`config.mk`:
```
export PLATFORM = ihp-sg13g2
export DESIGN_NAME = a5_keystream_core
export DESIGN_NICKNAME = d
export VERILOG_FILES = /design/src/rtl/a5_keystream_core.sv
export SDC_FILE = /design/constraint.sdc
export NUM_CORES = 1
export LEC_CHECK = 0
export ABC_CLOCK_PERIOD_IN_PS = 4200
export CAP_MARGIN = 40
export CORE_MARGIN = 18
export CORE_UTILIZATION = 55
export DETAILED_ROUTE_END_ITERATION = 12
export DONT_BUFFER_PORTS = 1
export HOLD_SLACK_MARGIN = 0.08
export PLACE_DENSITY = 0.74
export SLEW_MARGIN = 20
export SYNTH_ARGS = -nofsm -noshare
export SYNTH_HDL_FRONTEND = slang
export SYNTH_SLANG_ARGS = --single-unit
export TNS_END_PERCENT = 1
```
`constraint.sdc`:
```
create_clock -name clk -period 4.2 [get_ports clk]
set_input_delay 0.21 -clock clk [delete_from_list [all_inputs] [get_ports clk]]
set_output_delay 0.21 -clock clk [all_outputs]
set_load 0.005 [all_outputs]
```
`src/rtl/a5_keystream_core.sv`:
```
// rtl/a5_keystream_core.sv - A5/1 keystream generator: key/frame load, majority warm-up, throttled bit output
module a5_keystream_core #(
    parameter int MIX_CYCLES = 100,
    parameter int BURST_BITS = 228
) (
    input  logic        clk,
    input  logic        reset_n,
    input  logic        start,
    input  logic [63:0] key,
    input  logic [21:0] frame,
    input  logic        lfsr_clk_en,
    output logic        d,
    output logic        d_valid,
    output logic        busy,
    output logic        done
);

    typedef enum logic [2:0] {
        S_IDLE,
        S_KEY,
        S_FRAME,
        S_MIX,
        S_RUN,
        S_DONE
    } state_t;

    state_t      state, state_n;
    logic [18:0] r1, r1_n;
    logic [21:0] r2, r2_n;
    logic [22:0] r3, r3_n;
    logic [7:0]  cnt, cnt_n;
    logic [63:0] key_q, key_n;
    logic [21:0] frame_q, frame_n;
    logic        d_n, d_valid_n, done_n;

    logic        fb1, fb2, fb3, maj;
    logic [18:0] r1_maj;
    logic [21:0] r2_maj;
    logic [22:0] r3_maj;
    logic        out_maj;

    assign fb1 = r1[13] ^ r1[16] ^ r1[17] ^ r1[18];
    assign fb2 = r2[20] ^ r2[21];
    assign fb3 = r3[7] ^ r3[20] ^ r3[21] ^ r3[22];
    assign maj = (r1[8] & r2[10]) | (r1[8] & r3[10]) | (r2[10] & r3[10]);

    // Majority-clocked successor state, shared by MIX and RUN.
    assign r1_maj  = (r1[8]  == maj) ? {r1[17:0], fb1} : r1;
    assign r2_maj  = (r2[10] == maj) ? {r2[20:0], fb2} : r2;
    assign r3_maj  = (r3[10] == maj) ? {r3[21:0], fb3} : r3;
    assign out_maj = r1_maj[18] ^ r2_maj[21] ^ r3_maj[22];

    assign busy = (state == S_KEY) || (state == S_FRAME) || (state == S_MIX) || (state == S_RUN);

    always_ff @(posedge clk or negedge reset_n) begin
        if (!reset_n) begin
            state   <= S_IDLE;
            r1      <= '0;
            r2      <= '0;
            r3      <= '0;
            cnt     <= '0;
            key_q   <= '0;
            frame_q <= '0;
            d       <= 1'b0;
            d_valid <= 1'b0;
            done    <= 1'b0;
        end else begin
            state   <= state_n;
            r1      <= r1_n;
            r2      <= r2_n;
            r3      <= r3_n;
            cnt     <= cnt_n;
            key_q   <= key_n;
            frame_q <= frame_n;
            d       <= d_n;
            d_valid <= d_valid_n;
            done    <= done_n;
        end
    end

    always_comb begin
        logic inj;
        state_n   = state;
        r1_n      = r1;
        r2_n      = r2;
        r3_n      = r3;
        cnt_n     = cnt;
        key_n     = key_q;
        frame_n   = frame_q;
        d_n       = d;
        d_valid_n = 1'b0;
        done_n    = 1'b0;
        inj       = 1'b0;

        case (state)
            S_KEY, S_FRAME: begin
                inj   = (state == S_KEY) ? key_q[cnt[5:0]] : frame_q[cnt[4:0]];
                r1_n  = {r1[17:0], fb1 ^ inj};
                r2_n  = {r2[20:0], fb2 ^ inj};
                r3_n  = {r3[21:0], fb3 ^ inj};
                cnt_n = cnt + 8'd1;
                if (state == S_KEY && cnt == 8'd63) begin
                    state_n = S_FRAME;
                    cnt_n   = '0;
                end else if (state == S_FRAME && cnt == 8'd21) begin
                    state_n = S_MIX;
                    cnt_n   = '0;
                end
            end
            S_MIX: begin
                r1_n  = r1_maj;
                r2_n  = r2_maj;
                r3_n  = r3_maj;
                cnt_n = cnt + 8'd1;
                if (cnt == 8'(MIX_CYCLES - 1)) begin
                    state_n = S_RUN;
                    cnt_n   = '0;
                end
            end
            S_RUN: begin
                if (lfsr_clk_en) begin
                    r1_n      = r1_maj;
                    r2_n      = r2_maj;
                    r3_n      = r3_maj;
                    d_n       = out_maj;
                    d_valid_n = 1'b1;
                    cnt_n     = cnt + 8'd1;
                    if (cnt == 8'(BURST_BITS - 1)) begin
                        state_n = S_DONE;
                        cnt_n   = '0;
                    end
                end
            end
            S_DONE: begin
                done_n  = 1'b1;
                state_n = S_IDLE;
            end
            default: state_n = S_IDLE;
        endcase

        // A start pulse overrides any in-flight step; done from S_DONE is kept.
        if (start) begin
            state_n   = S_KEY;
            key_n     = key;
            frame_n   = frame;
            r1_n      = '0;
            r2_n      = '0;
            r3_n      = '0;
            cnt_n     = '0;
            d_n       = d;
            d_valid_n = 1'b0;
        end
    end

endmodule
```
==> results_dict.tcl, run 1 <==
set metrics [dict create \
    wl_mm 26.67 \
    grt_use_total 0.08800 \
    taps 0 \
    cp_data_arrival_time_ns 2.32 \
    multiInputGateArea_um2 5042 \
    path_buf_inv 2 \
    dieArea_um2 38760 \
    worstMarginPinSlew_ns 0.4771 \
    clock_path_buffers 3 \
    synth_seq_area_share 0.5645 \
    period_needed_ns 2.072 \
    antenna_cells 0 \
    fanout_violations 1 \
    cp_cell_sequence "buf_1, buf_1, mux4_1, nor2b_1, nor4_1, nor3_1, a221oi_1, mux2_1, nand2_1" \
    hold_slack_ns -0.005101 \
    finalSetupViolations 0 \
    status "finished, violations left" \
    vias 5495 \
    crit_fanout 8 \
    clock_skew_ns 0.006430 \
    routedWlPerCell_um 33.05 \
    synthFlopType "dfrbpq_1" \
    yosys.area.top_type "dfrbpq_1" \
    totalNegativeSetupSlack_ns 0 \
    synth_cell_type_count 34 \
    core_area_um2 25450 \
    cts-root-buf "buf_8" \
    syn2layout_area_growth_pct 18.90 \
    synth.avg_cell_area_um2 21.76 \
    drtAntennaViolNets 0 \
    rsz0062_at_grt "false" \
    fmax_mhz 482.5 \
    clk_latency_ns 0.37 \
    clk_pin_slew_worst_paths_ns 0.03 \
    die_x_um 196.9 \
    io_pins 94 \
    netlist.area_leader.share 0.5645 \
    cts_max_level 5 \
    port_buffers 0 \
    first_pass_iters 5 \
    synth.net_count 744 \
    layout-drive-gt1-share 0.07559 \
    ys_warn_count 1 \
    synth_most_common_cell "dfrbpq_1" \
    fillers 1019 \
    dp_hpwl_mm 15.57 \
    maxSlewViolCount 0 \
    cp-startpoint "cnt[0]" \
    syn_inst 654 \
    path_common_cell "buf_1" \
    cp-end-kind "flop" \
    slowest_stage "a221oi_1" \
    hold_path_startpoint "start" \
    grt_pass1_vias 5518 \
    layout.nets 895 \
    max-cap-violations 0 \
    register_area_um2 8034 \
    via_per_inst 6.809 \
    period_share 0.4934 \
    postCtsSetupBuffers 0 \
    syn_area_um2 14230 \
    critPathLaunchType "flop" \
    r2r_start "cnt[0]" \
    gr-total-overflow 0 \
    violations "hold timing, fanout limit" \
    leakage_nw 699.9 \
    synth_area_leaders "dfrbpq_1 (56%), mux2_1 (13%), mux4_1 (4.8%), a22oi_1 (4.7%), inv_1 (2.8%)" \
    hold_class "in -> reg" \
    utilization 0.6650 \
    finalHoldViolCount 1 \
    vdd_drop_max_mv 7.520 \
    drt_iter0_markers 456 \
    relSlewSlack 0.8097 \
    cts_buffers 49 \
    cts_tree "built" \
    p_per_area_nw_per_um2 280.8 \
    grt_max_degree 108 \
    cp_data_required_time_ns 4.45 \
    synth-seq-cells 164 \
    antenna_found_initial 0 \
    grt_first_pass_wirelength_mm 39.52 \
    crit_type "reg -> reg" \
    critPathTopFamily "buffers and inverters" \
    die_y_um 196.9 \
    slowest_delay_ns 0.33 \
    start_util 0.5592 \
    drcViolationCount 0 \
    rows 42 \
    synthTopCellsByCount "dfrbpq_1 (164), mux2_1 (102), inv_1 (72), a22oi_1 (62), nand2_1 (33)" \
    place.gp.congestion 0.5534 \
    cts_num_sinks 164 \
]
[metal layers]
metal	global-route usage	vias to the layer above	routed length [um]
Metal5	0	-	38
Metal4	0.0008041	2	1062
Metal3	0.1239	177	10850
Metal2	0.2412	2560	14720
Metal1	-	2756	-
[report_power, final]
part	internal [W]	total, W	switching, W
sequential	0.00225	0.00232	0.0000642
clock	0.00113	0.00166	0.000524
combinational	0.000398	0.000782	0.000384
[kinds of logic (layout without fill, tap and decap cells)]
group | Yosys count | in the layout | share of synthesized area
buffers and inverters | 123 | 276 | 0.08134
AND/OR/NAND/NOR | 131 | 131 | 0.08147
XOR/XNOR | 13 | 13 | 0.01326
flip-flops | 164 | 164 | 0.5645
AO/OA/AOI/OAI | 99 | 99 | 0.07556
multiplexers | 124 | 124 | 0.1838
[placed cells by master, fill, tap and decap left out, types with 4 or more instances in the layout]
cell type      count
mux4_1            18
mux2_2             4
nand4_1            7
dlygate4sd3_1     92
nand3b_1           4
inv_1             76
a22oi_1           62
a21oi_1           13
nand2_1           33
buf_8             33
mux2_1           102
nor2_1            21
nor3_1            12
nand2b_1          13
nand3_1            6
nor4_1             7
o21ai_1           11
or2_1              4
a221oi_1           9
xnor2_1           10
nor2b_1            5
and2_1            10
buf_16            16
dfrbpq_1         164
buf_1             59
[what timing repair did]
action | in CTS | in global routing
endpoints found under the hold margin | 202 | 1
gates resized for setup | 0 | 0
hold buffers | 91 | 1
[registers in the layout, summed over array words and instances, names as in the netlist]
register and cells:
key_q 64, r3 23, frame_q 22, r2 22, r1 19, cnt 8, state 3, d 1
d_valid 1, done 1
[final cells by class]
type                    instances  area share
multi-input cells             367      0.2979
flip-flops and latches        164      0.4747
clock inverters                 4    0.001286
clock buffers                  49     0.08887
inverters                      72     0.02316
repair buffers                151      0.1141
[final timing paths]
kind / cells after the start / slack, ns / endpoint
worst min register to register: 2 / 0.30 / r2[9]
worst min-delay path: 1 / -0.005 / d_valid
min in group asynchronous: 1 / 0.45 / r3[22]
worst max register to register: 9 / 2.13 / r2[0]
max in group asynchronous: 5 / 2.76 / key_q[50]
worst max-delay path: 9 / 2.13 / r2[0]
[metrics by stage]
step | setup WS [ns] | instances | cell area [um^2] | hold slack [ns] | total power (W)
6_report | 2.128 | 807 | 16920 | -0.005101 | 0.004753
3_5_place_dp | 2.166 | 634 | 13690 | 0.2906 | 0.003012
2_1_floorplan | 2.847 | 654 | 14230 | 0.2742 | 0.003018
3_3_place_gp | 2.252 | 634 | 13690 | 0.2870 | 0.002990
4_1_cts | 1.403 | 778 | 16710 | 0.09381 | 0.004740
5_1_grt | 1.933 | 807 | 16920 | 0.09958 | 0.004906
(Power assumes the default switching activity.)
==> run 2: changes to the inputs <==
Settings changed: ABC_AREA set to 1, ABC_CLOCK_PERIOD_IN_PS 4200 to 1940.
Clock period 4.2 ns to 1.94 ns, I/O delays scaled along.
==> run 2 against run 1 <==
The run ends with fanout limit unresolved. Global-route usage increased by 2.0 points. Combinational power rose to 2.6 times the previous value. Fmax rose by 9.7%. Flip-flop and latch count unchanged. Sequential power increased by 120%. Final area grew 13%. Worst hold slack improved by 0.10 ns. Sequential share of layout area shrank 5.4 points. Clock power increased by 120%. Die area is 0.25% lower.
==> results_dict.tcl, run 2 <==
set metrics [dict create \
    swShare 0.2339 \
    top_regs "key_q (64), r3 (23)" \
    largest_reg_flops 64 \
    routed-wl-metal3_mm 13.57 \
    cts_tree "built" \
    cts_num_sinks 164 \
    routedWlPerCell_um 30.10 \
    fanout_violations 6 \
    finalHoldViolCount 0 \
    core_area_um2 25450 \
    first_pass_iters 4 \
    synth_most_common_cell "dfrbpq_1" \
    leakage_nw 601.8 \
    cp_data_required_time_ns 2.19 \
    seqPwrFrac 0.476 \
    synth-seq-cells 164 \
    dp_hpwl_mm 17.85 \
    gr-total-overflow 0 \
    fmax_mhz 529.4 \
    clk_latency_ns 0.37 \
    pre_cts_ws_ns 0.1907 \
    final_area_um2 19110 \
    p_sw_w 0.002506 \
    pwr-share-comb 0.188 \
    rows 42 \
    largest_register "key_q" \
    cp_data_arrival_time_ns 2.14 \
    period_needed_ns 1.889 \
    yosys.area.top_type "dfrbpq_1" \
    ys_warn_count 1 \
    finalSetupViolations 0 \
    postCtsSetupBuffers 0 \
    io_pins 94 \
    vdd_drop_max_mv 10.35 \
    violations "fanout limit" \
    path_buf_inv 2 \
    worstMarginPinSlew_ns 0.5546 \
    die_x_um 196.6 \
    totalNegativeSetupSlack_ns 0 \
    power_frac_clock 0.336 \
    slowest_stage "dfrbpq_1" \
    maxSlewViolCount 0 \
    grt_max_degree 165 \
    cts_max_level 5 \
    syn_area_um2 14190 \
    synth.net_count 926 \
    path_common_cell "nand2_1" \
    drtAntennaViolNets 0 \
    syn2layout_area_growth_pct 34.65 \
    clock_skew_ns 0.009670 \
    slowest_delay_ns 0.23 \
    drt_iter0_markers 512 \
    via_per_inst 6.404 \
    grt_use_total 0.1080 \
    place.gp.congestion 0.5392 \
    synthTopCellsByCount "dfrbpq_1 (164), nand2_1 (149), o21ai_1 (119), inv_1 (93)" \
    layout.nets 1182 \
    internal_power_w 0.008206 \
    synth_cell_type_count 30 \
    die_y_um 196.6 \
    route.metal4.wl_mm 2.256 \
    synth.avg_cell_area_um2 16.97 \
    dpl-instance-area_um2 14020 \
    clock_path_buffers 3 \
    relSlewSlack 0.7788 \
    synth_area_leaders "dfrbpq_1 (57%), nand2_1 (7.6%), o21ai_1 (7.6%), mux2_1 (7.0%), inv_1 (3.6%)" \
    layout_commonest_cell "dlygate4sd3_1" \
    port_buffers 0 \
    drcViolationCount 0 \
    critPathTopFamily "simple AND/OR/NAND/NOR gates" \
    critPathLaunchType "flop" \
    dieArea_um2 38660 \
    antenna_cells 0 \
    status "finished, violations left" \
    period_share 0.9736 \
    start_util 0.5575 \
    netlist.area_leader.share 0.5662 \
    p_per_area_nw_per_um2 560.7 \
    taps 0 \
    synth_seq_area_share 0.5662 \
    hold_class "in -> reg" \
    grt_first_pass_wirelength_mm 48.74 \
    p_total_w 0.01071 \
    antenna_found_initial 0 \
    hold_slack_ns 0.09857 \
    max-cap-violations 0 \
    vias 7006 \
    layout-drive-gt1-share 0.1005 \
    wl_metal2_mm 17.04 \
    grt_pass1_vias 6958 \
    crit_fanout 8 \
    layout_common_cells "dlygate4sd3_1 (207), dfrbpq_1 (164), nand2_1 (149)" \
    syn_inst 836 \
    cp-end-kind "flop" \
    cp_cell_sequence "buf_1, buf_2, nand3_1, nand2_1, nor2_1, nor2_1, nor2_1, nand2_1, nand2_1, nor2b_1, nand2_1, nand2_1, nand2_2, nand2_1, nand3_1, nand2_1" \
    wl_mm 32.93 \
    cts_buffers 49 \
    crit_type "reg -> reg" \
    finalWorstSetupSlack_ns 0.05120 \
    synthFlopType "dfrbpq_1" \
    cts-root-buf "buf_8" \
    clk_pin_slew_worst_paths_ns 0.03 \
]
[run 2: cell count changes after synthesis, sizes merged, moves of 7 or more]
cell | before | now
a21oi | 15 | 34
a221oi | 9 | 2
a22oi | 62 | 8
and2 | 10 | 0
buf | 51 | 37
inv | 72 | 105
mux2 | 106 | 55
mux4 | 18 | 0
nand2 | 34 | 176
nand2b | 13 | 3
nand3 | 6 | 33
nor2 | 24 | 65
o21ai | 11 | 119
[run 2: what timing repair did]
item / CTS / global route
endpoints found under the setup margin: 0 / 3
hold buffers: 177 / 34
endpoints found under the hold margin: 237 / 73
resized for setup: 0 / 1
[run 2: cell type report]
| cell class | count | area (um^2) |
|---|---|---|
| sequential | 164 | 8034 |
| clock inverter | 4 | 21.77 |
| clock buffer | 49 | 1504 |
| timing repair buffer | 242 | 3788 |
| multi-input combinational | 530 | 5144 |
| fill | 909 | 6345 |
| inverter | 105 | 615.1 |
[run 2: logic make-up after synthesis]
logic type | share of synthesized area
DFF | 0.5662
AOI/OAI and AO/OA | 0.1084
and+or+nand+nor | 0.1725
muxes | 0.07032
buffers and inverters | 0.07135
xor gates and xnor gates | 0.01125
[run 2: power by group through the flow]
stage	registers, W	logic (W)	clock network [W]
2_1_floorplan	0.00507	0.00123	0
3_5_place_dp	0.00513	0.00146	0
4_1_cts	0.00509	0.00177	0.00358
3_3_place_gp	0.00512	0.00143	0
6_report	0.00510	0.00202	0.00360
5_1_grt	0.00512	0.00221	0.00377
[run 2: metal layers]
| layer | GRT usage | share of wire | up-vias |
|---|---|---|---|
| Metal1 | - | - | 3367 |
| Metal2 | 0.2883 | 0.52 | 3280 |
| Metal3 | 0.1569 | 0.41 | 351 |
| Metal4 | 0.002183 | 0.069 | 8 |
| Metal5 | 0 | 0.0019 | - |
[run 2: worst reg2reg max path, stage by stage, from the launching register on]
cell and delay, ns:
dfrbpq_1 0.23, buf_1 0.22, buf_2 0.19, nand3_1 0.16, nand2_1 0.09, nor2_1 0.07
nor2_1 0.08, nor2_1 0.07, nand2_1 0.05, nand2_1 0.06, nor2b_1 0.09, nand2_1 0.09
nand2_1 0.12, nand2_2 0.09, nand2_1 0.05, nand3_1 0.07, nand2_1 0.04
[run 2: stage by stage]
stage	util	std cells
2_1_floorplan	-	836
3_3_place_gp	0.5508	830
3_5_place_dp	0.5508	830
4_1_cts	0.7243	1060
5_1_grt	0.7507	1094
6_report	0.7507	1094
[run 2: path summary, 6_finish.rpt]
| path | startpoint | end | slack, ns | depth (start not counted) |
|---|---|---|---|---|
| min reg2reg | r1[1] | r1[2] | 0.29 | 2 |
| min in group asynchronous | reset_n | key_q[10] | 0.42 | 2 |
| min | start | state[2] | 0.1 | 3 |
| max in group asynchronous | reset_n | r2[8] | 0.36 | 5 |
| max reg2reg | cnt[0] | r1[0] | 0.05 | 16 |
| max | cnt[0] | r1[0] | 0.05 | 16 |
==> run 3: changes to the inputs <==
Settings changed: CORE_MARGIN 18 to not set, HOLD_SLACK_MARGIN 0.08 to 0.12.
==> run 3 against run 2 <==
The run ends with hold timing, fanout limit unresolved. Fmax up 7.7%. Largest power group unchanged. Wire length shrank 2.4%. Highest routed layer unchanged. Core utilization down 0.72 points. Critical path type unchanged. Global-route usage rose by 0.16 points. Clock power barely moved.
==> results_dict.tcl, run 3 (synthesized netlist as in run 2, its figures left out) <==
set metrics [dict create \
    status "finished, violations left" \
    violations "hold timing, fanout limit" \
    layout_commonest_cell "dlygate4sd3_1" \
    crit_fanout 8 \
    start_util 0.5575 \
    grt_pass1_vias 6914 \
    wl_mm 32.14 \
    dieArea_um2 38270 \
    place.gp.congestion 0.5348 \
    cts-root-buf "buf_8" \
    worstMarginPinSlew_ns 0.5968 \
    postCtsSetupBuffers 0 \
    cp_data_required_time_ns 2.17 \
    largest_reg_flops 64 \
    drtAntennaViolNets 0 \
    clock_path_buffers 3 \
    layout_common_cells "dlygate4sd3_1 (208), dfrbpq_1 (164), nand2_1 (149)" \
    vias 6968 \
    clock_skew_ns 0.008916 \
    antenna_cells 0 \
    cts_max_level 5 \
    hold_class "in -> async" \
    layout-drive-gt1-share 0.09926 \
    die_y_um 195.6 \
    relSlewSlack 0.7620 \
    rsz0062_at_grt "false" \
    gr-total-overflow 0 \
    slowest_stage "dfrbpq_1" \
    dp_hpwl_mm 18.36 \
    leakage_nw 607.2 \
    crit_type "reg -> reg" \
    maxSlewViolCount 0 \
    cts_buffers 49 \
    die_x_um 195.6 \
    first_pass_iters 4 \
    rows 42 \
    cts_tree "built" \
    p_per_area_nw_per_um2 562.1 \
    place_inst 827 \
    hold_slack_ns -0.1485 \
    path_buf_inv 3 \
    finalHoldViolCount 54 \
    top_regs "key_q (64), r3 (23)" \
    totalNegativeSetupSlack_ns 0 \
    taps 0 \
    io_pins 94 \
    period_needed_ns 1.754 \
    critPathTopFamily "simple AND/OR/NAND/NOR gates" \
    clk_pin_slew_worst_paths_ns 0.03 \
    drcViolationCount 0 \
    dpl-instance-area_um2 14000 \
    core_area_um2 25450 \
    max-cap-violations 0 \
    largest_register "key_q" \
    grt_first_pass_wirelength_mm 48.97 \
    syn2layout_area_growth_pct 33.36 \
    fanout_violations 3 \
    cp_cell_sequence "inv_2, nor3_1, nor2_1, a21oi_2, nor2_2, inv_8, nand2_2, nor2_2, buf_2, nand2_2, o21ai_1" \
    port_buffers 0 \
    vdd_drop_max_mv 8.524 \
    routedWlPerCell_um 29.54 \
    critPathLaunchType "flop" \
    via_per_inst 6.404 \
    drt_iter0_markers 605 \
    final_area_um2 18920 \
    cp-end-kind "flop" \
    finalWorstSetupSlack_ns 0.1862 \
    slowest_delay_ns 0.23 \
    grt_use_total 0.1096 \
    period_share 0.9040 \
    final_cells 1088 \
    cp_data_arrival_time_ns 1.98 \
    cts_num_sinks 164 \
    clk_latency_ns 0.37 \
    antenna_found_initial 0 \
    fmax_mhz 570.2 \
    layout.nets 1176 \
    pre_cts_ws_ns 0.1388 \
    grt_max_degree 165 \
    finalSetupViolations 0 \
]
==> run 3: cell count changes in the layout (fill, tap and decap cells not counted), sizes merged <==
cell and change:
dlygate4sd3 +1, buf -7
==> run 3: report_power, final <==
part / switching (W) / internal [W]
combinational: 0.00115 / 0.000785
clock: 0.00115 / 0.00245
sequential: 0.000152 / 0.00496
total: 0.00245 / 0.00819
==> run 3: final timing paths <==
check,from,to,slack [ns],cells past startpoint
min reg2reg,r2[7],r2[8],0.29,2
min,reset_n,key_q[23],-0.15,0
max in group asynchronous,reset_n,r3[20],1.15,1
min in group clk,start,frame_q[4],0.20,2
max reg2reg,state[1],r3[2],0.19,11
max,state[1],r3[2],0.19,11
==> run 3: area by class of cell <==
cell class	instances	area, um^2
Sequential cell	164	8034
Fill cell	936	6528
Multi-Input combinational cell	530	5144
Timing Repair Buffer	236	3605
Clock buffer	49	1504
Inverter	105	615.1
Clock inverter	4	21.77
==> run 3: repair_timing <==
item | CTS | global route
hold buffers | 178 | 30
gates resized for setup | 0 | 2
endpoints found under the hold margin | 288 | 34
endpoints found under the setup margin | 0 | 12
==> run 3: per-layer routing <==
layer | routed length, um | vias up | global-route usage | part of all wire
Metal5 | 54 | - | 0 | 0.0017
Metal4 | 2031 | 13 | 0.005213 | 0.063
Metal3 | 13320 | 336 | 0.1588 | 0.41
Metal2 | 16740 | 3270 | 0.2902 | 0.52
Metal1 | - | 3349 | - | -
==> run 3: through the flow <==
| stage | util | total power (W) |
|---|---|---|
| detailed placement | 0.5500 | 0.006606 |
| global route | 0.7435 | 0.01101 |
| CTS | 0.7241 | 0.01046 |
| finish | 0.7435 | 0.01064 |
| floorplan | - | 0.006302 |
| global placement | 0.5500 | 0.006557 |
